==> config.mk <==
export PLATFORM = asap7
export DESIGN_NAME = axi4lite_copy_ctrl_flat
export DESIGN_NICKNAME = d
export VERILOG_FILES = /design/src/rtl/axi4lite_copy_ctrl_if.sv /design/src/rtl/axi4lite_copy_ctrl.sv /design/src/flat_wrapper.sv
export SDC_FILE = /design/constraint.sdc
export NUM_CORES = 1
export LEC_CHECK = 0
export BUFFER_PORTS_ARGS = -buffer_cell BUFx2_ASAP7_75t_R
export CELL_PAD_IN_SITES_DETAIL_PLACEMENT = 0
export CELL_PAD_IN_SITES_GLOBAL_PLACEMENT = 1
export CORE_MARGIN = 3
export CORE_UTILIZATION = 39
export CORNER = TC
export DETAILED_ROUTE_END_ITERATION = 6
export PLACE_DENSITY_LB_ADDON = 0.1
export SYNTH_ARGS = -nofsm -noshare
export SYNTH_HDL_FRONTEND = slang
export SYNTH_SLANG_ARGS = --single-unit
==> constraint.sdc <==
# times in ps, capacitances in fF
create_clock -name clk -period 475 [get_ports clk]
set_clock_uncertainty 5 [all_clocks]
set_input_delay 47.5 -clock clk [delete_from_list [all_inputs] [get_ports clk]]
set_output_delay 47.5 -clock clk [all_outputs]
set_load 2 [all_outputs]
==> src/rtl/axi4lite_copy_ctrl_if.sv <==
// AXI4-Lite bus bundle for the block-copy master; master modport drives the
// request side, slave modport the response side.
interface axi4lite_copy_ctrl_if #(
  parameter int ADDR_WIDTH = 32,
  parameter int DATA_WIDTH = 32
);
  logic [ADDR_WIDTH-1:0]   awaddr;
  logic [2:0]              awprot;
  logic                    awvalid;
  logic                    awready;
  logic [DATA_WIDTH-1:0]   wdata;
  logic [DATA_WIDTH/8-1:0] wstrb;
  logic                    wvalid;
  logic                    wready;
  logic [1:0]              bresp;
  logic                    bvalid;
  logic                    bready;
  logic [ADDR_WIDTH-1:0]   araddr;
  logic [2:0]              arprot;
  logic                    arvalid;
  logic                    arready;
  logic [DATA_WIDTH-1:0]   rdata;
  logic [1:0]              rresp;
  logic                    rvalid;
  logic                    rready;

  modport master (
    output awaddr, awprot, awvalid, input awready,
    output wdata, wstrb, wvalid, input wready,
    input bresp, bvalid, output bready,
    output araddr, arprot, arvalid, input arready,
    input rdata, rresp, rvalid, output rready
  );

  modport slave (
    input awaddr, awprot, awvalid, output awready,
    input wdata, wstrb, wvalid, output wready,
    output bresp, bvalid, input bready,
    input araddr, arprot, arvalid, output arready,
    output rdata, rresp, rvalid, input rready
  );
endinterface

==> src/rtl/axi4lite_copy_ctrl.sv <==
// AXI4-Lite master copying len consecutive words from src_base to dst_base, one
// read then one write per word. Define COPY_CTRL_ABORT_ON_ERR_EN to stop on the first error.
module axi4lite_copy_ctrl #(
  parameter int ADDR_WIDTH = 32,
  parameter int DATA_WIDTH = 32,
  parameter int LEN_WIDTH  = 16
) (
  input  logic                  clk,
  input  logic                  rst,
  input  logic                  i_start,
  input  logic [ADDR_WIDTH-1:0] i_src_base,
  input  logic [ADDR_WIDTH-1:0] i_dst_base,
  input  logic [LEN_WIDTH-1:0]  i_len,
  output logic                  o_busy,
  output logic                  o_done,
  output logic                  o_err,
  output logic [LEN_WIDTH-1:0]  o_err_cnt,
  output logic [LEN_WIDTH-1:0]  o_words_done,
  axi4lite_copy_ctrl_if.master  m_axi
);
  localparam int BYTES = DATA_WIDTH / 8;

  typedef enum logic [2:0] {
    S_IDLE, S_RD_ADDR, S_RD_DATA, S_WR, S_WR_RESP, S_DONE
  } state_t;

  state_t                r_state;
  state_t                w_state_next;
  logic [ADDR_WIDTH-1:0] r_src;
  logic [ADDR_WIDTH-1:0] r_dst;
  logic [LEN_WIDTH-1:0]  r_len;
  logic [LEN_WIDTH-1:0]  r_idx;
  logic [DATA_WIDTH-1:0] r_wdata;
  logic                  r_aw_done;
  logic                  r_w_done;
  logic                  r_zero_hold;
  logic                  r_err;
  logic [LEN_WIDTH-1:0]  r_err_cnt;
  logic [LEN_WIDTH-1:0]  r_words_done;

  logic [ADDR_WIDTH-1:0] w_offset;
  logic [LEN_WIDTH-1:0]  w_idx_inc;
  logic w_ar_hs, w_r_hs, w_aw_hs, w_w_hs, w_b_hs;
  logic w_rd_err, w_b_err, w_err_evt;

  assign w_offset  = ADDR_WIDTH'(r_idx) * ADDR_WIDTH'(BYTES);
  assign w_idx_inc = r_idx + 1'b1;
  assign w_ar_hs   = (r_state == S_RD_ADDR) && m_axi.arready;
  assign w_r_hs    = (r_state == S_RD_DATA) && m_axi.rvalid;
  assign w_aw_hs   = (r_state == S_WR) && !r_aw_done && m_axi.awready;
  assign w_w_hs    = (r_state == S_WR) && !r_w_done && m_axi.wready;
  assign w_b_hs    = (r_state == S_WR_RESP) && m_axi.bvalid;
  assign w_rd_err  = (m_axi.rresp != 2'b00);
  assign w_b_err   = (m_axi.bresp != 2'b00);
  assign w_err_evt = (w_r_hs && w_rd_err) || (w_b_hs && w_b_err);

  // Addresses derive from latched bases, so they cannot move while a valid is up.
  assign m_axi.araddr = r_src + w_offset;
  assign m_axi.awaddr = r_dst + w_offset;
  assign m_axi.wdata  = r_wdata;
  assign m_axi.wstrb  = '1;
  assign m_axi.awprot = 3'b000;
  assign m_axi.arprot = 3'b000;

  assign o_err        = r_err;
  assign o_err_cnt    = r_err_cnt;
  assign o_words_done = r_words_done;

  always_comb begin
    w_state_next  = r_state;
    o_busy        = (r_state != S_IDLE);
    o_done        = 1'b0;
    m_axi.arvalid = 1'b0;
    m_axi.rready  = 1'b0;
    m_axi.awvalid = 1'b0;
    m_axi.wvalid  = 1'b0;
    m_axi.bready  = 1'b0;
    case (r_state)
      S_IDLE: begin
        if (i_start) w_state_next = (i_len == '0) ? S_DONE : S_RD_ADDR;
      end
      S_RD_ADDR: begin
        m_axi.arvalid = 1'b1;
        if (w_ar_hs) w_state_next = S_RD_DATA;
      end
      S_RD_DATA: begin
        m_axi.rready = 1'b1;
        if (w_r_hs) begin
          w_state_next = S_WR;
`ifdef COPY_CTRL_ABORT_ON_ERR_EN
          if (w_rd_err) w_state_next = S_DONE;
`endif
        end
      end
      S_WR: begin
        m_axi.awvalid = !r_aw_done;
        m_axi.wvalid  = !r_w_done;
        if ((r_aw_done || w_aw_hs) && (r_w_done || w_w_hs)) w_state_next = S_WR_RESP;
      end
      S_WR_RESP: begin
        m_axi.bready = 1'b1;
        if (w_b_hs) begin
          w_state_next = (w_idx_inc < r_len) ? S_RD_ADDR : S_DONE;
`ifdef COPY_CTRL_ABORT_ON_ERR_EN
          if (w_b_err) w_state_next = S_DONE;
`endif
        end
      end
      S_DONE: begin
        // A zero-length run spends one silent cycle here so busy spans two cycles.
        o_done = !r_zero_hold;
        if (!r_zero_hold) w_state_next = S_IDLE;
      end
      default: w_state_next = S_IDLE;
    endcase
  end

  always_ff @(posedge clk) begin
    if (rst) begin
      r_state      <= S_IDLE;
      r_src        <= '0;
      r_dst        <= '0;
      r_len        <= '0;
      r_idx        <= '0;
      r_wdata      <= '0;
      r_aw_done    <= 1'b0;
      r_w_done     <= 1'b0;
      r_zero_hold  <= 1'b0;
      r_err        <= 1'b0;
      r_err_cnt    <= '0;
      r_words_done <= '0;
    end else begin
      r_state <= w_state_next;
      case (r_state)
        S_IDLE: begin
          if (i_start) begin
            r_src        <= i_src_base;
            r_dst        <= i_dst_base;
            r_len        <= i_len;
            r_idx        <= '0;
            r_err        <= 1'b0;
            r_err_cnt    <= '0;
            r_words_done <= '0;
            r_zero_hold  <= (i_len == '0);
          end
        end
        S_RD_DATA: begin
          if (w_r_hs) begin
            r_wdata   <= m_axi.rdata;
            r_aw_done <= 1'b0;
            r_w_done  <= 1'b0;
          end
        end
        S_WR: begin
          if (w_aw_hs) r_aw_done <= 1'b1;
          if (w_w_hs) r_w_done <= 1'b1;
        end
        S_WR_RESP: begin
          if (w_b_hs) begin
            r_words_done <= r_words_done + 1'b1;
            r_idx        <= w_idx_inc;
          end
        end
        S_DONE: r_zero_hold <= 1'b0;
        default: ;
      endcase
      if (w_err_evt) begin
        r_err <= 1'b1;
        if (r_err_cnt != '1) r_err_cnt <= r_err_cnt + 1'b1;
      end
    end
  end
endmodule

==> src/flat_wrapper.sv <==
// flat-port wrapper written by rule: the top's interface ports become plain ports
module axi4lite_copy_ctrl_flat 
#(
  parameter int ADDR_WIDTH = 32,
  parameter int DATA_WIDTH = 32,
  parameter int LEN_WIDTH  = 16
)
  (clk, rst, i_start, i_src_base, i_dst_base, i_len, o_busy, o_done, o_err, o_err_cnt, o_words_done, m_axi_awaddr, m_axi_awprot, m_axi_awvalid, m_axi_awready, m_axi_wdata, m_axi_wstrb, m_axi_wvalid, m_axi_wready, m_axi_bresp, m_axi_bvalid, m_axi_bready, m_axi_araddr, m_axi_arprot, m_axi_arvalid, m_axi_arready, m_axi_rdata, m_axi_rresp, m_axi_rvalid, m_axi_rready);
  axi4lite_copy_ctrl_if #(.ADDR_WIDTH(ADDR_WIDTH), .DATA_WIDTH(DATA_WIDTH)) m_axi_i ();
  input  logic clk;
  input  logic rst;
  input  logic i_start;
  input  logic [ADDR_WIDTH-1:0] i_src_base;
  input  logic [ADDR_WIDTH-1:0] i_dst_base;
  input  logic [LEN_WIDTH-1:0] i_len;
  output logic o_busy;
  output logic o_done;
  output logic o_err;
  output logic [LEN_WIDTH-1:0] o_err_cnt;
  output logic [LEN_WIDTH-1:0] o_words_done;
  output wire logic [$bits(m_axi_i.awaddr)-1:0] m_axi_awaddr;
  output wire logic [$bits(m_axi_i.awprot)-1:0] m_axi_awprot;
  output wire logic [$bits(m_axi_i.awvalid)-1:0] m_axi_awvalid;
  input wire logic [$bits(m_axi_i.awready)-1:0] m_axi_awready;
  output wire logic [$bits(m_axi_i.wdata)-1:0] m_axi_wdata;
  output wire logic [$bits(m_axi_i.wstrb)-1:0] m_axi_wstrb;
  output wire logic [$bits(m_axi_i.wvalid)-1:0] m_axi_wvalid;
  input wire logic [$bits(m_axi_i.wready)-1:0] m_axi_wready;
  input wire logic [$bits(m_axi_i.bresp)-1:0] m_axi_bresp;
  input wire logic [$bits(m_axi_i.bvalid)-1:0] m_axi_bvalid;
  output wire logic [$bits(m_axi_i.bready)-1:0] m_axi_bready;
  output wire logic [$bits(m_axi_i.araddr)-1:0] m_axi_araddr;
  output wire logic [$bits(m_axi_i.arprot)-1:0] m_axi_arprot;
  output wire logic [$bits(m_axi_i.arvalid)-1:0] m_axi_arvalid;
  input wire logic [$bits(m_axi_i.arready)-1:0] m_axi_arready;
  input wire logic [$bits(m_axi_i.rdata)-1:0] m_axi_rdata;
  input wire logic [$bits(m_axi_i.rresp)-1:0] m_axi_rresp;
  input wire logic [$bits(m_axi_i.rvalid)-1:0] m_axi_rvalid;
  output wire logic [$bits(m_axi_i.rready)-1:0] m_axi_rready;
  assign m_axi_awaddr = m_axi_i.awaddr;
  assign m_axi_awprot = m_axi_i.awprot;
  assign m_axi_awvalid = m_axi_i.awvalid;
  assign m_axi_i.awready = m_axi_awready;
  assign m_axi_wdata = m_axi_i.wdata;
  assign m_axi_wstrb = m_axi_i.wstrb;
  assign m_axi_wvalid = m_axi_i.wvalid;
  assign m_axi_i.wready = m_axi_wready;
  assign m_axi_i.bresp = m_axi_bresp;
  assign m_axi_i.bvalid = m_axi_bvalid;
  assign m_axi_bready = m_axi_i.bready;
  assign m_axi_araddr = m_axi_i.araddr;
  assign m_axi_arprot = m_axi_i.arprot;
  assign m_axi_arvalid = m_axi_i.arvalid;
  assign m_axi_i.arready = m_axi_arready;
  assign m_axi_i.rdata = m_axi_rdata;
  assign m_axi_i.rresp = m_axi_rresp;
  assign m_axi_i.rvalid = m_axi_rvalid;
  assign m_axi_rready = m_axi_i.rready;
  axi4lite_copy_ctrl #(.ADDR_WIDTH(ADDR_WIDTH), .DATA_WIDTH(DATA_WIDTH), .LEN_WIDTH(LEN_WIDTH)) u_core (.clk(clk), .rst(rst), .i_start(i_start), .i_src_base(i_src_base), .i_dst_base(i_dst_base), .i_len(i_len), .o_busy(o_busy), .o_done(o_done), .o_err(o_err), .o_err_cnt(o_err_cnt), .o_words_done(o_words_done), .m_axi(m_axi_i));
endmodule
After elaboration in Yosys (flattened, before gate mapping). Cells that the tools add are included.

Add/sub/neg operators: 5. Order comparisons: 1. Equal/unequal tests: 14. Muxes and demuxes: 34. Reduce and logical (&&, ||, !) cells: 34.

Operator list (number): $mux 16 (7); $add 32x18->32 (2); $pmux 16 s2 (2); $add 16x1->16 const B (3); $mux 3 (8); $pmux 3 s6 (1); $logic_not 16->1 (1); $lt 16x16->1 (1); $ne 16x16->1 const B (1); $reduce_bool 2->1 (7); $mux 1 (13); $logic_and 1x1->1 (10); $ne 2x1->1 const B (5); $reduce_and 3->1 (3); $reduce_and 2->1 (4); $eq 3x2->1 const B (2); $eq 3x3->1 const B (2); $ne 2x2->1 const B (3); $pmux 1 s2 (3); $reduce_and 6->1 (1); $eq 3x1->1 const B (1); $logic_not 1->1 (3); $logic_not 3->1 (1); $logic_or 1x1->1 (3); $reduce_bool 3->1 (1).

Register bits: 167. Bits of input ports: 124. Output and inout bits: 146. Logic and storage cells: 100.

Depth between registers and ports, before layout. Gate-level depths: netlist of the first run.

Depth in word-level cells: 7. Gate-level depth with buffers: 13. Depth with buffers taken out: 12.

Least setup slack after synthesis of the first run. OpenSTA, ideal clock, no wires.

Path type: register to output. From: register u_core.r_idx[0]. To: output m_axi_awaddr[31]. Arrival time: 466.7 ps. Data required time: 422.5 ps. Setup slack: -44.2 ps. Cell stages (with the launch flop): 13. Buffers on the path: 1. Cells stage by stage: DFFHQNx1 > BUFx2 > NOR2x1 > FAx1 > MAJx2 > AO211x2 > AO221x1 > AND3x1 > OA31x2 > OR5x1 > OR3x1 > OR4x1 > XOR2x2.

Longest elaborated chain between the ends: 1.

RTL lines: start: declaration (RTL line axi4lite_copy_ctrl.sv:32) `logic [LEN_WIDTH-1:0] r_idx;`; start signal: assignment (RTL line axi4lite_copy_ctrl.sv:161) `r_idx <= w_idx_inc;`; $add 32x18->32 (RTL line axi4lite_copy_ctrl.sv:59) `assign m_axi.awaddr = r_dst + w_offset;`; end: declaration (RTL line flat_wrapper.sv:21) `output wire logic [$bits(m_axi_i.awaddr)-1:0] m_axi_awaddr;`.

No other way between the ends.

Final worst setup path of the first run. Ends and elaborated chain as after synthesis.

==> results of run 1 <==
## where the power goes
part           switching [mW]  internal [mW]
clock                   0.169          0.280
combinational           0.376          0.460
sequential             0.0820          0.560
total                   0.627           1.30
## cell usage after synthesis, types with 2 or more instances
master / number
AND2x2: 50
AND3x1: 42
AND4x1: 4
AND5x1: 2
AO211x2: 2
AO21x1: 67
AO221x1: 5
AO22x1: 4
AO32x1: 7
AOI211x1: 5
AOI21x1: 18
AOI22x1: 2
BUFx2: 94
BUFx4f: 2
BUFx6f: 3
DFFHQNx1: 167
FAx1: 2
INVx1: 114
MAJx2: 26
NAND2x1: 102
NOR2x1: 24
OA211x2: 133
OA21x2: 26
OA222x2: 4
OA22x2: 2
OA31x2: 2
OAI21x1: 22
OAI22x1: 2
OR2x2: 46
OR3x1: 42
OR4x1: 19
OR4x2: 2
OR5x1: 9
XNOR2x2: 49
XOR2x2: 47
## routing by layer
layer	share of wire [%]	routed length [µm]	vias up	global-route usage (%)
M4	13	550	154	5.23
M1	-	-	4875	-
M2	37	1560	6318	15.2
M5	6.7	280	6	3.34
M3	43	1780	545	13.7
M7	0	0	-	0
M6	0	0	2	0
## final timing paths
path | to | slack, ps | depth (start not counted)
worst max-delay path | m_axi_awaddr[31] | -107 | 13
worst max register to register | u_core.r_state[2] | 13 | 13
worst min-delay path | u_core.o_words_done[12] | 6 | 2
worst min register to register | u_core.o_words_done[10] | 61 | 2
## cell type report
type,instances,area share [%]
tap,140,2.10
timing repair buffer,532,22.5
sequential,167,25.1
clock buffer,28,3.21
tie,10,0.225
multi-input combinational,776,44.0
clock inverter,3,0.173
inverter,114,2.60
## what timing repair did
action / in CTS / in global routing
hold buffers: 162 / 19
resized for setup: 86 / 12
gates cloned: 0 / 1
setup buffers: 15 / 16
setup endpoints to repair: 39 / 44
hold endpoints to repair: 98 / 19
pin swaps: 50 / 41
## kinds of logic (layout without fill, tap and decap cells)
kind of cell	Yosys count	count (layout)	share of synthesized area, %
XOR/XNOR	96	96	10.5
AND/OR/NAND/NOR	346	347	21.2
other	2	10	0.0597
AO/OA/AOI/OAI	304	304	23.7
flip-flops	167	167	33.2
buffers and inverters	214	677	8.60
adder cells (fa/ha/maj)	29	29	2.71
## state kept, by name (all words and copies together), names as in the netlist
register,cells
u_core.m_axi.wdata,32
u_core.o_err,1
u_core.o_err_cnt,16
u_core.o_words_done,16
u_core.r_aw_done,1
u_core.r_dst,32
u_core.r_idx,16
u_core.r_len,16
u_core.r_src,32
u_core.r_state,3
u_core.r_w_done,1
u_core.r_zero_hold,1
## through the flow
stage / worst slack [ps] / power, mW
6_report: -107 / 1.93
5_1_grt: -133 / 1.99
4_1_cts: -122 / 1.92
3_5_place_dp: -35.4 / 1.41
3_3_place_gp: -33.3 / 1.41
2_1_floorplan: -28.9 / 1.25
==> impl_metrics.csv, run 1 <==
group,metric,value,unit
run_status,run_status,"finished, violations left",
run_status,violations,"max-slew violations, negative setup slack",
timing,maxSlewViolCount,86,
layout,register_area,48.7,µm²
floorplanning,die_area,644,µm²
cts,numCtsBuffers,17,
global_routing,grt_usage,7.59,%
synth,ys_top_cells_by_area,"DFFHQNx1 (33%), OA211x2 (11%), NAND2x1 (6.1%), XNOR2x2 (5.4%), XOR2x2 (5.1%)",
cts,ctsLongestPathBuffers,2,
synth,yosysSeqAreaShare,33.2,%
detailed_routing,wl_per_cell,2.36,µm
floorplanning,io_pins,270,
floorplanning,fp.dieW,25.4,µm
synth,synth_top_area_share,33.2,%
synth,ys_seq_elements,167,
synth,syn_inst,1158,
worst_setup_path,path_delay_family,"simple AND/OR/NAND/NOR gates",
global_routing,grt_pass1_wl,6.19,mm
cts,cts_sinks,167,
cts,clk_pin_slew_worst_paths,17,ps
layout,antennaDiodeCount,0,
global_routing,grt_max_degree,158,
hold_path,hold_path_class,"in2reg",
worst_setup_path,crit_chain,"BUFx6f -> NOR2x2 -> FAx1 -> MAJx2 -> AO211x2 -> AO221x1 -> AND3x1 -> OA31x2 -> OR5x1 -> OR3x1 -> OR4x1 -> XOR2x2 -> BUFx6f",
detailed_routing,first_pass_iters,4,
synth,ys.flop_type,"DFFHQNx1",
placement,place_congestion,0.557,
worst_setup_path,cp-start-kind,"flop",
detailed_routing,drc,0,
cts,cts_root_buf,"BUFx4",
worst_setup_path,crit_path_frequent_cell,"BUFx6f",
synth,ys_warn_count,1,
layout,stdcell_area,194,µm²
floorplanning,placementRows,70,
worst_setup_path,cp.required,423,ps
placement,dp_hpwl,3.17,mm
layout,multi_input_area,85.5,µm²
worst_setup_path,critPathBufInv,2,
floorplanning,core,365,µm²
detailed_routing,antenna_left,0,
timing,rsz0062_at_grt,"true",
global_routing,gr-total-overflow,0,
placement,dp.cells,1530,
detailed_routing,num_vias,11900,
timing,tns,-2278,ps
power,power.density,9930,nW/µm²
hold_path,hp-start,"rst",
job,drv_cap,0,
layout,final_cell_mix,"BUFx2 (403), DFFHQNx1 (166), OA211x2 (133)",
worst_setup_path,slowest_delay,57,ps
cts,insertion_delay,88,ps
timing,relSlewSlack,-37.2,%
worst_setup_path,rr_startpoint,"u_core.r_idx[0]",
worst_setup_path,cp-end-kind,"output port",
layout,final_cells,1770,
worst_setup_path,worstPathArrival,530,ps
layout,areaGrowthSynthToFinish,32.5,%
synth,async_reset_ff_share,0,%
synth,netlist-cell-type-count,46,
synth,synth_top_cell_by_area,"DFFHQNx1",
placement,io_buffers,259,
cts,cts_tree,"done",
global_routing,grt_pass1_vias,11300,
timing,hold_viol_final,0,
timing,tightest_slew,439,ps
floorplanning,initial_utilization,40.1,%
layout,fillCellCount,1893,
timing,fmax,1.72,GHz
layout,layout.nets,1744,
synth,syn-cell-area,147,µm²
layout,final_common_cell,"BUFx2",
detailed_routing,via_per_inst,6.72,
layout,final_core_util,53.1,%
synth,syn_avg_cell_area,0.127,µm²
timing,holdWs,5.56,ps
detailed_routing,wl,4.18,mm
timing,post-route-period-util,123,%
worst_setup_path,path_class,"reg2out",
timing,finalWorstSetupSlack,-107,ps
floorplanning,die_h,25.4,µm
power,max-vdd-ir-drop,5.29,mV
timing,fin_crit,582,ps
layout,drive_gt1_share,59.4,%
worst_setup_path,cp_slowest_cell,"DFFHQNx1",
placement,postPlaceCellArea,168,µm²
cts,cts_max_level,4,
worst_setup_path,cp_max_fo,4,
timing,setup_viol,36,
power,p_leak,204,nW
detailed_routing,drt_iter0_markers,235,
worst_setup_path,crit_path_start,"u_core.r_idx[0]",
Power figures use the tool's default switching activity.
==> run 2: changes to the inputs <==
- clock period: 475 -> 490 ps (I/O delays scaled with it)
==> run 2 against run 1 <==
The run ends with negative setup slack unresolved. Global-route usage grew 0.052 points. Total power down 5.7%. Hold slack better by 1.2 ps. Die area stayed put. Cell count rose by 0.23%. Cell area is 0.20% higher. Critical path depth is the same. Via count increased by 0.56%. Wire length increased by 0.19%. Sequential cell count unchanged. Non-clock buffer count is 4 higher.
==> impl_metrics.csv, run 2 (synthesis results as in run 1) <==
group,metric,value,unit
run_status,run_status,"finished, violations left",
run_status,violations,"negative setup slack",
worst_setup_path,worstPathArrival,531,ps
layout,layout.nets,1747,
timing,maxSlewViolCount,0,
cts,insertion_delay,89,ps
placement,io_buffers,259,
global_routing,grt_pass1_wl,6.21,mm
detailed_routing,wl,4.18,mm
floorplanning,initial_utilization,40.1,%
cts,cts_tree,"done",
layout,final_cells,1774,
layout,areaGrowthSynthToFinish,32.7,%
global_routing,gr-total-overflow,0,
detailed_routing,via_per_inst,6.75,
floorplanning,placementRows,70,
floorplanning,die_area,644,µm²
global_routing,grt_util_m2,15.0,%
layout,multi_input_area,85.5,µm²
worst_setup_path,cp_max_fo,3,
power,p_leak,204,nW
timing,post-route-period-util,119,%
layout,fillCellCount,1981,
cts,cts_root_buf,"BUFx4",
global_routing,grt_pass1_vias,11300,
floorplanning,fp.dieW,25.4,µm
timing,relSlewSlack,49.1,%
timing,hold_viol_final,0,
detailed_routing,num_vias,12000,
layout,register_area,48.7,µm²
global_routing,use_m4,5.39,%
cts,cts_sinks,167,
worst_setup_path,path_class,"reg2out",
timing,fin_crit,585,ps
placement,dp_hpwl,3.15,mm
worst_setup_path,cp-end-kind,"output port",
global_routing,gr-max-usage-layer,"M2",
worst_setup_path,rr_worst_depth,12,
layout,final_common_cell,"BUFx2",
cts,cts_max_level,4,
detailed_routing,wl_m2,1.55,mm
global_routing,use_m3,14.0,%
detailed_routing,wl_per_cell,2.36,µm
power,max-vdd-ir-drop,3.90,mV
layout,drive_gt1_share,59.4,%
floorplanning,io_pins,270,
timing,rsz0062_at_grt,"true",
detailed_routing,wl_m4,513,µm
hold_path,holdPathStages,3,
timing,fmax,1.71,GHz
cts,clk_pin_slew_worst_paths,19,ps
timing,finalWorstSetupSlack,-94.6,ps
power,power.density,9340,nW/µm²
timing,tightest_slew,163,ps
detailed_routing,drc,0,
detailed_routing,antenna_left,0,
detailed_routing,drt_iter0_markers,275,
power,p_total,1.82,mW
detailed_routing,wl_m3,1.85,mm
layout,final_cell_mix,"BUFx2 (407), DFFHQNx1 (166), OA211x2 (133)",
floorplanning,core,365,µm²
worst_setup_path,cp.required,436,ps
timing,setup_viol,34,
hold_path,hold_path_class,"in2reg",
cts,ctsLongestPathBuffers,2,
detailed_routing,first_pass_iters,4,
global_routing,grt_usage,7.64,%
job,drv_cap,0,
placement,dp.cells,1514,
cts,numCtsBuffers,17,
placement,place_congestion,0.568,
floorplanning,die_h,25.4,µm
worst_setup_path,cp-start-kind,"flop",
layout,antennaDiodeCount,0,
global_routing,grt_max_degree,158,
-- run 2: cell types whose count changed in the layout (fill, tap and decap cells not counted), moves of 2 or more --
cell and change:
BUFx10 +2, BUFx2 +4, INVx6 +2, AND2x4 +2
AND2x2 -2, CKINVDCx6p67 +2, BUFx24 -2
-- run 2: path summary, 6_finish.rpt --
path                     startpoint                      end  slack [ps]
max                 u_core.r_idx[0]         m_axi_awaddr[31]         -95
min                  i_dst_base[17]         u_core.r_dst[17]           7
max reg2reg         u_core.r_idx[4]        u_core.r_state[2]          20
min reg2reg  u_core.o_words_done[9]  u_core.o_words_done[10]          61
-- run 2: routing by layer --
| layer | vias up | share of wire [%] |
|---|---|---|
| M2 | 6379 | 37 |
| M1 | 4880 | - |
| M3 | 520 | 44 |
| M5 | 2 | 6.4 |
| M7 | - | 0 |
| M6 | 2 | 0 |
| M4 | 184 | 12 |
-- run 2: final cells by class --
type,instances,area share [%]
clock buffer,25,2.58
clock inverter,7,0.637
multi-input combinational,775,44.0
tie,10,0.225
tap,140,2.10
inverter,114,2.59
sequential,167,25.0
timing repair buffer,536,22.9
-- run 2: timing repair --
action,CTS,global route
endpoints found under the setup margin,36,41
pin swaps,53,50
hold endpoints to repair,98,17
setup buffers,19,23
resized for setup,72,28
hold buffers,170,17
-- run 2: worst max-delay path, cell delays in order, from the launching register on --
cell and delay, ps:
DFFHQNx1 54, BUFx3 26, NOR2x2 11, FAx1 24
MAJx2 38, AO211x2 26, AO221x1 31, AND3x1 20
OA31x2 28, OR5x1 53, OR3x1 39, OR4x1 38
XOR2x2 35, BUFx6f 17
-- run 2: through the flow --
| step | setup slack [ps] | instance area [µm²] | hold slack (ps) | utilization [%] | setup TNS [ps] |
|---|---|---|---|---|---|
| finish | -94.6 | 195 | 6.75 | 53.2 | -1951 |
| global route | -117 | 195 | 0.0995 | 53.2 | -2767 |
| global placement | -12.6 | 167 | 64.7 | 45.7 | -33.9 |
| detailed placement | -17.4 | 167 | 65.0 | 45.7 | -62.1 |
| floorplan | -15.4 | 147 | 62.0 | - | -33.3 |
| CTS | -104 | 190 | 0.0725 | 52.0 | -2395 |
-- run 2: power by group --
part	switching, mW	total [mW]	internal, mW
sequential	0.0824	0.625	0.542
clock	0.170	0.392	0.222
combinational	0.364	0.800	0.436
total	0.617	1.82	1.20
==> run 3: changes to the inputs <==
- ABC_AREA: not set -> 1
==> run 3 against run 2 <==
Via count is 0.62% higher. Cell area is 0.83% higher. The flow still finishes with violations (negative setup slack). Register-to-register slack better by 88 ps. Critical path depth is 1 higher. Sequential cell count stayed put. First-iteration DRC count is 29% lower. Count of clock-buffer cells in the layout is 1 lower. Critical endpoint is now m_axi_awaddr[28]. Clock power hardly changed.
==> impl_metrics.csv, run 3 <==
group,metric,value,unit
run_status,run_status,"finished, violations left",
run_status,violations,"negative setup slack",
worst_setup_path,cp_max_fo,5,
timing,hold_viol_final,0,
detailed_routing,antenna_left,0,
worst_setup_path,rr_startpoint,"u_core.r_state[1]",
cts,cts_root_buf,"BUFx4",
hold_path,holdPathStages,4,
floorplanning,fp.dieW,25.6,µm
layout,final_cell_mix,"BUFx2 (453), INVx1 (176), DFFHQNx1 (165)",
timing,rsz0062_at_grt,"true",
power,p_leak,195,nW
detailed_routing,wl_m2,1.58,mm
worst_setup_path,cp.required,436,ps
synth,synth.most_common_cell,"INVx1",
job,drv_cap,0,
cts,ctsLongestPathBuffers,2,
timing,finalWorstSetupSlack,-24.3,ps
power,pwr-share-comb,42.8,%
detailed_routing,wl,4.16,mm
detailed_routing,drt_iter0_markers,194,
timing,tightest_slew,163,ps
layout,fillCellCount,2080,
synth,synth_top_area_share,32.4,%
timing,fmax,1.94,GHz
timing,setup_viol,19,
power,max-vdd-ir-drop,2.63,mV
placement,dp_hpwl,3.23,mm
floorplanning,placementRows,71,
global_routing,gr-total-overflow,0,
layout,final_cells,1876,
worst_setup_path,crit_path_start,"u_core.r_idx[0]",
synth,yosysSeqAreaShare,32.4,%
worst_setup_path,cp-start-kind,"flop",
synth,ys_top_cells_by_area,"DFFHQNx1 (32%), OA21x2 (11%), XOR2x2 (6.7%), NAND2x1 (6.3%), NOR2x1 (5.5%)",
worst_setup_path,rr_worst_depth,11,
floorplanning,core,375,µm²
detailed_routing,via_per_inst,6.42,
timing,fin_crit,514,ps
timing,maxSlewViolCount,0,
layout,layout.nets,1847,
cts,cts_sinks,167,
power,intPower,1.17,mW
floorplanning,die_h,25.6,µm
power,p_clk_share,21.9,%
timing,post-route-period-util,105,%
worst_setup_path,reg2reg_slack,108,ps
worst_setup_path,path_class,"reg2out",
layout,multi_input_area,86.8,µm²
global_routing,grt_pass1_vias,11400,
synth,ys_seq_elements,167,
synth,syn-cell-area,150,µm²
cts,cts_tree,"done",
synth,ys.flop_type,"DFFHQNx1",
cts,cts_max_level,4,
placement,place_congestion,0.555,
layout,drive_gt1_share,54.6,%
cts,clk_pin_slew_worst_paths,18,ps
layout,final_core_util,52.3,%
power,pwr-share-seq,35.3,%
synth,ys_warn_count,1,
global_routing,grt_pass1_wl,6.19,mm
synth,synth_common_cells,"INVx1 (182), DFFHQNx1 (167), OA21x2 (159)",
layout,areaGrowthSynthToFinish,30.6,%
worst_setup_path,cp-end-kind,"output port",
layout,register_area,48.7,µm²
placement,io_buffers,259,
cts,insertion_delay,90,ps
detailed_routing,wl_m3,1.73,mm
timing,relSlewSlack,49.0,%
global_routing,grt_max_degree,99,
layout,final_common_cell,"BUFx2",
floorplanning,io_pins,270,
power,switching_power,0.620,mW
power,power.density,9130,nW/µm²
synth,netlist-cell-type-count,43,
detailed_routing,first_pass_iters,5,
synth,async_reset_ff_share,0,%
layout,antennaDiodeCount,0,
power,p_sw_share,34.6,%
cts,numCtsBuffers,17,
floorplanning,initial_utilization,40.1,%
synth,synth_top_cell_by_area,"DFFHQNx1",
detailed_routing,wl_m4,572,µm
global_routing,grt_usage,7.52,%
detailed_routing,num_vias,12000,
floorplanning,die_area,657,µm²
detailed_routing,wl_per_cell,2.22,µm
detailed_routing,drc,0,
placement,pre_cts_slack,30.1,ps
worst_setup_path,r2r-end,"u_core.o_err_cnt[2]",
worst_setup_path,worstPathArrival,460,ps
synth,syn_inst,1241,
synth,syn_avg_cell_area,0.121,µm²
hold_path,hold_path_class,"in2reg",
worst_setup_path,crit_end,"m_axi_awaddr[28]",
placement,dp.cells,1590,
-- run 3: worst min-delay path by stage --
stage                            start                       to  slack [ps]
6_report                  m_axi_wready          u_core.r_w_done           7
5_1_grt                       i_len[0]          u_core.r_len[0]         0.2
4_1_cts                 i_dst_base[17]         u_core.r_dst[17]        0.06
3_5_place_dp   u_core.o_words_done[15]  u_core.o_words_done[15]          56
3_3_place_gp   u_core.o_words_done[15]  u_core.o_words_done[15]          55
2_1_floorplan                i_len[12]         u_core.r_len[12]          51
-- run 3: repair_timing --
action | 4_1_cts | 5_1_grt
endpoints found under the hold margin | 122 | 11
hold buffers | 214 | 11
gates resized for setup | 54 | 11
pin swaps | 32 | 26
setup endpoints to repair | 29 | 35
setup buffers | 21 | 8
-- run 3: area by class of cell --
| type | count | area share [%] |
|---|---|---|
| Inverter | 188 | 4.30 |
| Tie cell | 10 | 0.223 |
| Tap cell | 142 | 2.11 |
| Sequential cell | 167 | 24.8 |
| Multi-Input combinational cell | 805 | 44.2 |
| Timing Repair Buffer | 532 | 21.1 |
| Clock buffer | 24 | 2.53 |
| Clock inverter | 8 | 0.654 |
-- run 3: power by group through the flow --
stage | registers (mW) | clock network [mW] | logic (mW)
2_1_floorplan | 0.636 | 0 | 0.569
3_3_place_gp | 0.650 | 0 | 0.711
3_5_place_dp | 0.649 | 0 | 0.711
4_1_cts | 0.634 | 0.398 | 0.768
5_1_grt | 0.638 | 0.411 | 0.811
6_report | 0.633 | 0.391 | 0.766
-- run 3: routing by layer --
metal	track usage [%]	vias to the layer above	share of wire, %
M1	-	4960	-
M2	15.4	6364	38
M3	13.2	544	42
M4	5.53	171	14
M5	3.12	2	6.6
M6	0	0	0
M7	0	-	0
-- run 3: metrics by stage --
| stage | instance area (µm²) | hold slack [ps] | power [mW] | setup TNS [ps] |
|---|---|---|---|---|
| floorplan | 151 | 51.1 | 1.21 | 0 |
| CTS | 194 | 0.0554 | 1.80 | -395 |
| detailed placement | 169 | 55.8 | 1.36 | 0 |
| finish | 196 | 7.26 | 1.79 | -168 |
| global placement | 169 | 54.8 | 1.36 | 0 |
| global route | 196 | 0.170 | 1.86 | -845 |
-- run 3: cells by family (layout without fill, tap and decap cells) --
| logic type | Yosys count | after routing | share of synthesized area, % |
|---|---|---|---|
| other | 2 | 10 | 0.0582 |
| AO/OA/AOI/OAI | 360 | 360 | 26.0 |
| AND/OR/NAND/NOR | 360 | 360 | 22.4 |
| buffers and inverters | 267 | 752 | 9.92 |
| flip-flops | 167 | 167 | 32.4 |
| adder cells (fa/ha/maj) | 4 | 4 | 0.447 |
| XOR/XNOR | 81 | 81 | 8.71 |
-- run 3: worst max-delay path, stage by stage (launching register included) --
cell and delay [ps]:
DFFHQNx1 63, OR2x2 29, INVx2 8, FAx1 20, INVx1 19, NOR2x1 16
OAI21x1 14, AO21x2 31, NAND2x2 15, AOI21x1 16, OAI21x1 36, NOR2x2 28
AND2x4 27, XOR2x1 24, BUFx3 22
